## config.mk

```make
export PLATFORM = asap7
export DESIGN_NAME = counter_access_sched
export DESIGN_NICKNAME = d
export VERILOG_FILES = /design/src/rtl/counter_access_sched.sv
export SDC_FILE = /design/constraint.sdc
export NUM_CORES = 1
export LEC_CHECK = 0
export BUFFER_PORTS_ARGS = -buffer_cell BUFx2_ASAP7_75t_R
export CELL_PAD_IN_SITES_DETAIL_PLACEMENT = 0
export CELL_PAD_IN_SITES_GLOBAL_PLACEMENT = 1
export CORE_MARGIN = 1.5
export CORE_UTILIZATION = 37
export CORNER = WC
export CTS_CLUSTER_DIAMETER = 30
export CTS_CLUSTER_SIZE = 28
export DETAILED_ROUTE_END_ITERATION = 6
export PLACE_DENSITY_LB_ADDON = 0.3
export REMOVE_ABC_BUFFERS = 1
export SYNTH_ARGS = -nofsm -noshare
export SYNTH_HDL_FRONTEND = slang
export SYNTH_SLANG_ARGS = --single-unit
```

## constraint.sdc

```tcl
# times in ps, capacitances in fF
create_clock -name clk -period 665 [get_ports clk]
set_clock_uncertainty 10 [all_clocks]
set_input_delay 133 -clock clk [delete_from_list [all_inputs] [get_ports clk]]
set_output_delay 133 -clock clk [all_outputs]
set_load 1 [all_outputs]
```

## src/rtl/counter_access_sched.sv

```systemverilog
// Round-robin scheduler sharing one loadable up-counter between two requesters.
// Ports: clk/rst; req/op/data per requester in; gnt/done/rej/result out; cnt_* to counter; ovf_err, busy.
module counter_access_sched #(
  parameter int WIDTH = 3
) (
  input  logic             clk,
  input  logic             rst,
  input  logic             req0,
  input  logic             req1,
  input  logic             op0,
  input  logic             op1,
  input  logic [WIDTH-1:0] data0,
  input  logic [WIDTH-1:0] data1,
  output logic             gnt0,
  output logic             gnt1,
  output logic             done0,
  output logic             done1,
  output logic             rej,
  output logic [WIDTH-1:0] result,
  output logic             cnt_ld,
  output logic             cnt_inc,
  output logic [WIDTH-1:0] cnt_data,
  input  logic [WIDTH-1:0] cnt_q,
  output logic             ovf_err,
  output logic             busy
);

  typedef enum logic [1:0] {
    IDLE  = 2'd0,
    ISSUE = 2'd1,
    DONE  = 2'd2
  } state_t;

  localparam logic [WIDTH-1:0] MAX = '1;

  state_t           state_q, state_d;
  logic             last_q, last_d;
  logic             idx_q, idx_d;
  logic             op_q, op_d;
  logic             rej_q, rej_d;
  logic             ovf_q, ovf_d;
  logic [WIDTH-1:0] data_q, data_d;

  logic at_max;
  logic win;
  logic issue;
  logic in_done;

  assign at_max = (cnt_q == MAX);
  // Tie goes to whoever was not granted last; a lone request always wins.
  assign win = (req0 & req1) ? ~last_q : req1;

  always_ff @(posedge clk) begin
    if (rst) begin
      state_q <= IDLE;
      last_q  <= 1'b1;
      idx_q   <= 1'b0;
      op_q    <= 1'b0;
      rej_q   <= 1'b0;
      ovf_q   <= 1'b0;
      data_q  <= '0;
    end else begin
      state_q <= state_d;
      last_q  <= last_d;
      idx_q   <= idx_d;
      op_q    <= op_d;
      rej_q   <= rej_d;
      ovf_q   <= ovf_d;
      data_q  <= data_d;
    end
  end

  always_comb begin
    state_d = state_q;
    last_d  = last_q;
    idx_d   = idx_q;
    op_d    = op_q;
    rej_d   = rej_q;
    ovf_d   = ovf_q;
    data_d  = data_q;
    unique case (state_q)
      IDLE: begin
        if (req0 | req1) begin
          state_d = ISSUE;
          idx_d   = win;
          last_d  = win;
          op_d    = win ? op1 : op0;
          data_d  = win ? data1 : data0;
        end
      end
      ISSUE: begin
        rej_d = ~op_q & at_max;
        if (~op_q & at_max) ovf_d = 1'b1;
        state_d = DONE;
      end
      DONE:    state_d = IDLE;
      default: state_d = IDLE;
    endcase
  end

  always_comb begin
    // Strobes are suppressed while rst is high so an aborted issue never
    // touches the counter.
    issue    = (state_q == ISSUE) & ~rst;
    in_done  = (state_q == DONE);
    busy     = (state_q != IDLE);
    gnt0     = busy & ~idx_q;
    gnt1     = busy & idx_q;
    cnt_ld   = issue & op_q;
    cnt_inc  = issue & ~op_q & ~at_max;
    cnt_data = cnt_ld ? data_q : '0;
    done0    = in_done & ~idx_q;
    done1    = in_done & idx_q;
    rej      = in_done & rej_q;
    result   = in_done ? cnt_q : '0;
    ovf_err  = ovf_q;
  end

endmodule

```

# --- Yosys cells after proc, flatten, opt, wreduce, memory -nomap -nowiden ---
# Cells that the tools add are included.
# Widths: inputs -> output; s select.
classes:
  addsub: 0
  mul: 0
  div_mod_pow: 0
  order_cmp: 0
  n_eq_ne: 4
  shift: 0
  muxes: 7
  n_bitwise: 17
  reduce_logical: 4
op_table:
  columns: ["cell", "n"]
  rows:
  - ["$and 1x1->1", 11]
  - ["$mux 3", 3]
  - ["$not 1->1", 5]
  - ["$pmux 2 s2", 1]
  - ["$reduce_and 2->1", 2]
  - ["$eq 3x3->1 const B", 1]
  - ["$eq 2x1->1 const B", 1]
  - ["$eq 2x2->1 const B", 1]
  - ["$logic_not 2->1", 1]
  - ["$mux 1", 2]
  - ["$mux 2", 1]
  - ["$ne 2x2->1 const B", 1]
  - ["$reduce_bool 2->1", 1]
  - ["$or 1x1->1", 1]
totals:
  register_bits: 10
  latch_bits: 0
  ram_bits: 0
  romBits: 0
  inputBits: 15
  output_inout_bits: 15
  mem_count: 0

# --- Depth between registers and ports, before layout ---
# Gate-level depths: netlist (run 1).
depth:
  ltp_word: 4
  mapped_depth: 7
  depth_no_buf: 4

# --- Least setup slack after synthesis (run 1) ---
# Ideal clock, no wire load.
synth_path:
  path_type: "input to output"
  start: "input port rst"
  end: "output port cnt_data[0]"
  t_arrival_ps: 271.6
  path_slack_ps: 250.4
  path_stages: 5
  path_cell_list: "INVx1 > AND3x1 > BUFx2 > NAND2x1 > NOR2x1"
synth_between:
  elab_chain_len: 4
synth_rtl:
  columns: ["element", "line", "rtl"]
  rows:
  - ["start, declared", "7", "input logic rst,"]
  - ["$not 1->1", "104", "issue = (state_q == ISSUE) & ~rst;"]
  - ["$and 1x1->1", "104", null]
  - ["$and 1x1->1", "109", "cnt_ld = issue & op_q;"]
  - ["$mux 3", "111", "cnt_data = cnt_ld ? data_q : '0;"]
  - ["end, declared", "22", "output logic [WIDTH-1:0] cnt_data,"]
# No other way between the ends.

# --- Worst setup path in the final report (run 1) ---
layout_path:
  start: "register state_q[0]"
  end: "output port cnt_data[2]"
layout_between:
  elab_chain_len: 4
layout_rtl:
  columns: ["element", "line", "rtl"]
  rows:
  - ["start, declared", "36", "state_t state_q, state_d;"]
  - ["start signal, assigned", "63", "state_q <= state_d;"]
  - ["$eq 2x1->1", "104", null]
  - ["$and 1x1->1", "104", null]
  - ["$and 1x1->1", "109", null]
  - ["$mux 3", "111", null]
# No other way between the ends.

==> results.py, run 1 <==
metrics = {
    "status": {
        "status": "completed",
    },
    "floorplan": {
        "fp.dieArea_um2": 60.9,
        "rows": 17,
        "start_util": 0.391,
        "io_pins": 30,
        "die_h_um": 7.80,
        "die_w_um": 7.80,
        "core_um2": 21.8,
    },
    "synth": {
        "synth.distinct_cells": 18,
        "postSynthCellCount": 71,
        "ys_ff_latch": 10,
        "synth_warnings": 1,
        "ys_seq_area_frac": 0.342,
        "synth.cell_area_um2": 8.53,
        "yosys.area_share.simple": 0.294,
        "synthAdderAreaFrac": 0,
        "synth_compound_area_frac": 0.205,
        "synth.avg_cell_area_um2": 0.120,
        "synth_comb_area_leader": "simple AND/OR/NAND/NOR gates",
        "synthXorXnorAreaFrac": 0,
    },
    "pwr": {
        "peakVddDrop_mv": 1.04,
        "power.density_nw_per_um2": 3070,
        "p_leak_uw": 0.131,
    },
    "sta": {
        "finalSetupViolCount": 0,
        "worstMarginPinSlew_ps": 143,
        "hold_viol": 0,
        "period_share": 0.743,
        "fmax_mhz": 2020,
        "slew_headroom": 0.555,
        "fin_crit_ps": 494,
        "setup_tns_ps": 0,
        "rsz0062_at_grt": "no",
        "drv_slew": 0,
        "holdWs_ps": 68.5,
        "fin_ws_ps": 171,
    },
    "place": {
        "globalplace.congestion": 0.475,
        "hpwl_um": 146,
        "port_buffers": 29,
        "dpl-instance-area_um2": 10.8,
        "place_worst_setup_slack_ps": 174,
    },
    "hold_path": {
        "min_to": "ovf_err$_SDFFE_PP0P_",
        "worstHoldPathCells": 1,
        "hp-class": "register to register",
        "min_from": "ovf_err$_SDFFE_PP0P_",
    },
    "detailed_routing": {
        "drc": 0,
        "m3_length_um": 71,
        "dr_wl_m4_um": 17,
        "postRouteAntennaNets": 0,
        "vias_per_cell": 4.97,
        "vias": 646,
        "routed_wl_um": 168,
        "wl_per_cell_um": 1.29,
        "drt_pass1_iterations": 2,
        "drtIter0Drc": 13,
        "m2Wirelength_um": 61,
    },
    "cells_and_area": {
        "nFillCells": 134,
        "multiInputGateArea_um2": 4.26,
        "syn_to_final_growth_pct": 28.7,
        "fin_nets": 113,
        "register_area_um2": 2.92,
        "final_common_cell": "BUFx2",
        "fin_util": 0.503,
        "final_cell_mix": "32 x BUFx2, 11 x INVx1, 10 x DFFHQNx1, 8 x AND3x1, 7 x AND2x2",
        "design_area_um2": 11.0,
        "antennaDiodeCount": 0,
        "layout-drive-gt1-share": 0.479,
    },
    "clock_network": {
        "postCtsSetupBuffers": 0,
        "cts_tree": "built",
        "insertion_delay_ps": 57,
        "clockBufferDepth": 2,
        "cts_hold_buffers": 0,
        "cts_sinks": 10,
        "numCtsBuffers": 3,
        "post_cts_resized": 0,
        "clkSlewWorstSetupHoldPaths_ps": 27,
        "htree_levels": 1,
        "cts_root_buf": "BUFx2",
    },
    "grt": {
        "grt_pass1_vias": 652,
        "grt_max_degree": 12,
        "grt.overflow.total": 0,
        "grtUsageTotal": 0.0358,
        "grt_pass1_wl_um": 273,
    },
    "critical_path": {
        "end_kind": "output port",
        "reg2reg_from": "state_q[0]$_SDFFE_PP0P_",
        "r2r_setup_slack_ps": 328,
        "crit_required_ps": 522,
        "crit_fanout": 10,
        "r2r_end": "data_q[0]$_SDFFE_PP0P_",
        "start_kind": "register",
        "cp_data_arrival_time_ps": 351,
        "crit_type": "register to output port",
        "ff2ff_path_depth": 4,
    },
    "job": {
        "drv_cap": 0,
    },
}
[layout make-up]
class,count,area share
inverters,11,0.0438
multi-input cells,43,0.388
well taps,34,0.0903
flip-flops and latches,10,0.266
clock buffers,3,0.0199
repair buffers,29,0.193
[cell families (layout without fill, tap and decap cells)]
| kind of cell | after synthesis | in the layout |
|---|---|---|
| simple gates | 27 | 27 |
| buf+inv | 18 | 43 |
| compound gates | 16 | 16 |
| flops | 10 | 10 |
[worst max path at each step]
stage / from / end / slack, ps
finish: state_q[0]$_SDFFE_PP0P_ / cnt_data[2] / 171
global route: state_q[0]$_SDFFE_PP0P_ / cnt_data[0] / 151
CTS: state_q[0]$_SDFFE_PP0P_ / cnt_data[0] / 166
detailed placement: rst / cnt_data[0] / 174
global placement: rst / cnt_data[0] / 176
floorplan: rst / cnt_data[0] / 264
[metal layers]
metal / GRT usage / part of all wire
M2: 0.0667 / 0.36
M5: 0.0245 / 0.11
M7: 0 / 0
M4: 0.0248 / 0.10
M6: 0 / 0
M3: 0.0623 / 0.42
[worst max-delay path, stage by stage (launching register included)]
cell and delay [ps]:
DFFHQNx1 120, INVx1 35, AND3x1 54, NAND2x1 36, NOR2x1 20, BUFx2 31
[Yosys cell counts (all sizes together)]
cell type,n,area share
INV,11,0.056
DFFHQN,10,0.34
AND2,8,0.089
AND3,8,0.082
BUF,7,0.10
AO21,5,0.051
NAND2,5,0.051
NOR2,4,0.041
OA211,4,0.055
AOI21,2,0.027
OAI21,2,0.027
AO221,1,0.019
AO32,1,0.014
NAND3,1,0.019
OA21,1,0.012
OR4,1,0.012
[through the flow]
stage / total power, uW / instances
detailed placement: 26.4 / 127
finish: 33.7 / 130
global route: 35.0 / 130
CTS: 34.0 / 130
floorplan: 23.3 / 64
global placement: 26.3 / 127
[registers in the layout (all words and copies together), names as in the netlist]
name / cells
data_q: 3
idx_q: 1
last_q: 1
op_q: 1
ovf_err: 1
rej_q: 1
state_q: 2
[power breakdown]
part	total, uW	internal [uW]	switching, uW	leakage, uW
Combinational	8.82	4.86	3.86	0.100
Clock	7.89	3.61	4.28	0.00283
Sequential	17.0	15.7	1.24	0.0280
Total	33.7	24.2	9.38	0.131
(Power assumes the default switching activity.)
==> run 2, diff against run 1 <==
Settings changed: ABC_AREA set to 1, CORE_UTILIZATION 37 to 34.
Clock period 665 ps to 500 ps, I/O delays scaled along.
==> run 2 against run 1 <==
Die area is 8.0% higher. Wire length is 5.4% higher. Via count is 8.2% higher. Largest cell class unchanged. Critical path type is now primary input to output port. Synthesized cell count is 9.9% higher. First-iteration DRC count is 15% higher. Area after synthesis is 3.9% higher. Combinational power is 60% higher. Largest power group unchanged. Register-to-register slack worse by 140 ps.
==> results.py, run 2 <==
metrics = {
    "status": {
        "status": "completed",
    },
    "detailed_routing": {
        "vias": 699,
        "drt_pass1_iterations": 2,
        "drc": 0,
        "routed_wl_um": 177,
        "postRouteAntennaNets": 0,
        "drtIter0Drc": 15,
        "m3_length_um": 74,
        "dr_wl_m4_um": 18,
        "vias_per_cell": 4.79,
        "wl_per_cell_um": 1.21,
        "m2Wirelength_um": 60,
    },
    "clock_network": {
        "insertion_delay_ps": 58,
        "cts_tree": "built",
        "postCtsSetupBuffers": 0,
        "cts_sinks": 10,
        "clockBufferDepth": 2,
        "clkSlewWorstSetupHoldPaths_ps": 30,
        "htree_levels": 1,
        "cts_hold_buffers": 0,
        "post_cts_resized": 0,
        "cts_root_buf": "BUFx2",
        "numCtsBuffers": 3,
    },
    "critical_path": {
        "end_kind": "output port",
        "start_kind": "primary input",
        "crit_type": "primary input to output port",
        "crit_required_ps": 390,
        "cp_data_arrival_time_ps": 316,
        "crit_fanout": 8,
    },
    "cells_and_area": {
        "fin_nets": 126,
        "largest_register_ffs": 3,
        "layout-drive-gt1-share": 0.409,
        "syn_to_final_growth_pct": 36.3,
        "final_common_cell": "BUFx2",
        "top_register": "data_q",
        "reg_top3": "data_q (3), state_q (2)",
        "antennaDiodeCount": 0,
        "final_cell_mix": "33 x BUFx2, 15 x INVx1, 12 x AND3x1, 10 x OAI21x1, 10 x DFFHQNx1",
    },
    "sta": {
        "worstMarginPinSlew_ps": 153,
        "fin_crit_ps": 426,
        "finalSetupViolCount": 0,
        "slew_headroom": 0.521,
        "drv_slew": 0,
        "setup_tns_ps": 0,
        "rsz0062_at_grt": "no",
        "period_share": 0.852,
        "fmax_mhz": 2350,
        "hold_viol": 0,
    },
    "floorplan": {
        "die_h_um": 8.11,
        "fp.dieArea_um2": 65.7,
        "start_util": 0.359,
        "core_um2": 24.7,
        "die_w_um": 8.11,
        "io_pins": 30,
        "rows": 18,
    },
    "synth": {
        "synth_commonest_cells": "15 x INVx1, 12 x AND3x1, 10 x DFFHQNx1, 10 x OAI21x1",
        "postSynthCellCount": 78,
        "synth.distinct_cells": 15,
        "post-synth-top-area-cell": "DFFHQNx1",
        "synth.cell_area_um2": 8.87,
        "yosysTopAreaCellShare": 0.329,
        "ys_seq_area_frac": 0.329,
        "synth.avg_cell_area_um2": 0.114,
        "synth_warnings": 1,
        "ys_top_cells_by_area": "DFFHQNx1 33%, OAI21x1 13%, AND3x1 12%, AOI21x1 7.9%, INVx1 7.4%",
        "synth_top_flop_cell": "DFFHQNx1",
        "synthArstFlopShare": 0,
        "yosysMostFrequentCell": "INVx1",
        "ys_ff_latch": 10,
    },
    "place": {
        "globalplace.congestion": 0.479,
        "port_buffers": 29,
        "hpwl_um": 154,
    },
    "grt": {
        "grt_pass1_vias": 731,
        "grt_pass1_wl_um": 314,
        "grt_max_degree": 12,
        "grtUsageTotal": 0.0366,
        "grt.overflow.total": 0,
    },
    "job": {
        "drv_cap": 0,
    },
    "pwr": {
        "p_total_uw": 50.0,
        "p_leak_uw": 0.142,
        "peakVddDrop_mv": 2.25,
        "power.density_nw_per_um2": 4140,
    },
    "hold_path": {
        "hp-class": "primary input to register",
    },
}
[run 2: layout make-up]
cell class / count / area (um^2)
inverter: 19 / 0.889
multi-input combinational: 47 / 4.71
tap: 36 / 1.05
sequential: 10 / 2.92
clock buffer: 4 / 0.335
timing repair buffer: 30 / 2.19
fill: 156 / 12.6
[run 2: where the power goes]
group,internal [uW],switching [uW],leakage (uW)
combinational,5.76,8.21,0.109
clock,7.61,6.49,0.00471
sequential,20.8,0.937,0.0280
total,34.2,15.6,0.142
[run 2: worst max-delay path, stage by stage]
cell and delay, ps:
BUFx2 35, INVx2 39, AND3x1 65, AND3x1 45
BUFx2 29
[run 2: metrics by stage]
stage	cell area, um^2	util	instances	worst slack [ps]	hold slack [ps]
finish	12.1	0.490	146	74.0	54.6
global route	12.1	0.490	146	61.9	55.2
CTS	12.1	0.490	146	71.7	54.1
detailed placement	11.8	0.476	142	73.3	69.1
global placement	11.8	0.476	142	77.6	69.1
floorplan	8.51	-	76	143	65.1
[run 2: worst paths after layout]
path	startpoint	end	slack, ps	depth (start not counted)
worst max-delay path	rst	cnt_data[1]	74	5
worst min-delay path	rst	ovf_err$_SDFFE_PP0P_	55	2
worst max register to register	state_q[0]$_SDFFE_PP0P_	data_q[0]$_SDFFE_PP0P_	184	6
worst min register to register	ovf_err$_SDFFE_PP0P_	ovf_err$_SDFFE_PP0P_	68	1
[run 2: cell families after synthesis]
logic type	count (synthesis)	share of synthesized area
AO/OA/AOI/OAI	18	0.232
flip-flops	10	0.329
buffers and inverters	21	0.140
AND/OR/NAND/NOR	29	0.299
[run 2: routing by layer]
| layer | track usage | vias up | share of wire |
|---|---|---|---|
| M2 | 0.0674 | 331 | 0.34 |
| M7 | 0 | - | 0 |
| M5 | 0.0238 | 0 | 0.13 |
| M3 | 0.0638 | 37 | 0.42 |
| M6 | 0 | 0 | 0 |
| M1 | - | 306 | - |
| M4 | 0.0277 | 25 | 0.10 |
==> run 3, diff against run 2 <==
Settings changed: CORE_UTILIZATION 34 to 37.
Clock period 500 ps to 490 ps, I/O delays scaled along.
==> run 3 against run 2 <==
Register-to-register slack lost 6 ps. Non-clock buffer count is the same. Sequential share of layout area grew 0.35 points. Clock-buffer cell count shrank 1. Die area shrank 5.2%. Core utilization grew 4.4 points. Clock power shrank 23%. Final area shrank 1.4%. Sequential power grew 2%. Highest routed layer unchanged. Via count shrank 4.4%.
==> results.py, run 3 (synthesis gave the netlist of run 2 again) <==
metrics = {
    "floorplan": {
        "fp.dieArea_um2": 62.3,
        "rows": 17,
        "core_um2": 22.3,
        "die_w_um": 7.89,
        "start_util": 0.397,
        "die_h_um": 7.89,
        "io_pins": 30,
    },
    "cells_and_area": {
        "fin_util": 0.534,
        "antennaDiodeCount": 0,
        "reg_top3": "data_q (3), state_q (2)",
        "final_cell_mix": "33 x BUFx2, 15 x INVx1, 12 x AND3x1, 10 x OAI21x1, 10 x DFFHQNx1",
        "final_common_cell": "BUFx2",
        "fin_nets": 126,
        "top_register": "data_q",
        "design_area_um2": 11.9,
        "syn_to_final_growth_pct": 34.4,
        "layout-drive-gt1-share": 0.404,
        "largest_register_ffs": 3,
    },
    "detailed_routing": {
        "postRouteAntennaNets": 0,
        "wl_per_cell_um": 1.23,
        "drt_pass1_iterations": 2,
        "m3_length_um": 67,
        "m2Wirelength_um": 70,
        "vias": 668,
        "drc": 0,
        "routed_wl_um": 176,
        "dr_wl_m4_um": 24,
        "drtIter0Drc": 22,
        "vias_per_cell": 4.67,
    },
    "clock_network": {
        "cts_sinks": 10,
        "cts_tree": "built",
        "htree_levels": 1,
        "clockBufferDepth": 2,
        "numCtsBuffers": 3,
        "clkSlewWorstSetupHoldPaths_ps": 29,
        "insertion_delay_ps": 57,
        "post_cts_resized": 0,
        "cts_root_buf": "BUFx2",
        "cts_hold_buffers": 0,
        "postCtsSetupBuffers": 0,
    },
    "critical_path": {
        "start_kind": "primary input",
        "crit_fanout": 8,
        "crit_type": "primary input to output port",
        "cp_data_arrival_time_ps": 314,
        "end_kind": "output port",
        "crit_required_ps": 382,
    },
    "sta": {
        "finalSetupViolCount": 0,
        "fin_crit_ps": 422,
        "fmax_mhz": 2370,
        "drv_slew": 0,
        "rsz0062_at_grt": "no",
        "hold_viol": 0,
        "holdWs_ps": 51.8,
        "setup_tns_ps": 0,
        "slew_headroom": 0.521,
        "worstMarginPinSlew_ps": 153,
        "period_share": 0.861,
    },
    "status": {
        "status": "completed",
    },
    "grt": {
        "grt_pass1_wl_um": 302,
        "grt_pass1_vias": 710,
        "grt.overflow.total": 0,
        "grt_max_degree": 12,
        "grtUsageTotal": 0.0392,
    },
    "pwr": {
        "peakVddDrop_mv": 1.29,
        "power.density_nw_per_um2": 3980,
        "p_leak_uw": 0.140,
        "p_total_uw": 47.4,
    },
    "hold_path": {
        "hp-class": "primary input to register",
    },
    "place": {
        "dpl-instance-area_um2": 11.7,
        "globalplace.congestion": 0.500,
        "hpwl_um": 152,
        "port_buffers": 29,
    },
    "job": {
        "drv_cap": 0,
    },
}
## run 3: layer usage
| layer | GRT usage | vias to the layer above | part of all wire |
|---|---|---|---|
| M7 | 0 | - | 0 |
| M6 | 0 | 0 | 0 |
| M5 | 0.0294 | 0 | 0.074 |
| M4 | 0.0200 | 11 | 0.14 |
| M3 | 0.0625 | 36 | 0.38 |
| M2 | 0.0836 | 316 | 0.40 |
| M1 | - | 305 | - |
## run 3: cell type report
type	count	area, um^2
Timing Repair Buffer	30	2.19
Clock buffer	3	0.219
Fill cell	154	10.4
Sequential cell	10	2.92
Inverter	19	0.889
Tap cell	34	0.991
Multi-Input combinational cell	47	4.71
## run 3: power breakdown
group	switching (uW)	internal, uW
Combinational	8.34	5.88
Clock	5.87	4.89
Sequential	0.966	21.3
Total	15.2	32.1
## run 3: path summary, 6_finish.rpt
| kind | start | endpoint | slack, ps | cells past startpoint |
|---|---|---|---|---|
| hold reg to reg | ovf_err$_SDFFE_PP0P_ | ovf_err$_SDFFE_PP0P_ | 69 | 1 |
| setup / recovery | rst | cnt_data[1] | 68 | 5 |
| setup reg to reg | state_q[0]$_SDFFE_PP0P_ | data_q[1]$_SDFFE_PP0P_ | 178 | 6 |
| hold / removal | rst | rej_q$_SDFFE_PP0P_ | 52 | 2 |
## run 3: through the flow
step | cells | worst slack (ps)
after floorplan | 76 | 135
final | 143 | 68.3
after global placement | 140 | 71.1
after detailed placement | 140 | 68.7
after CTS | 143 | 67.6
after global routing | 143 | 58.0
## run 3: critical path: stages
cell,delay (ps)
BUFx2,35
INVx2,39
AND3x1,66
AND3x1,46
BUFx2,29
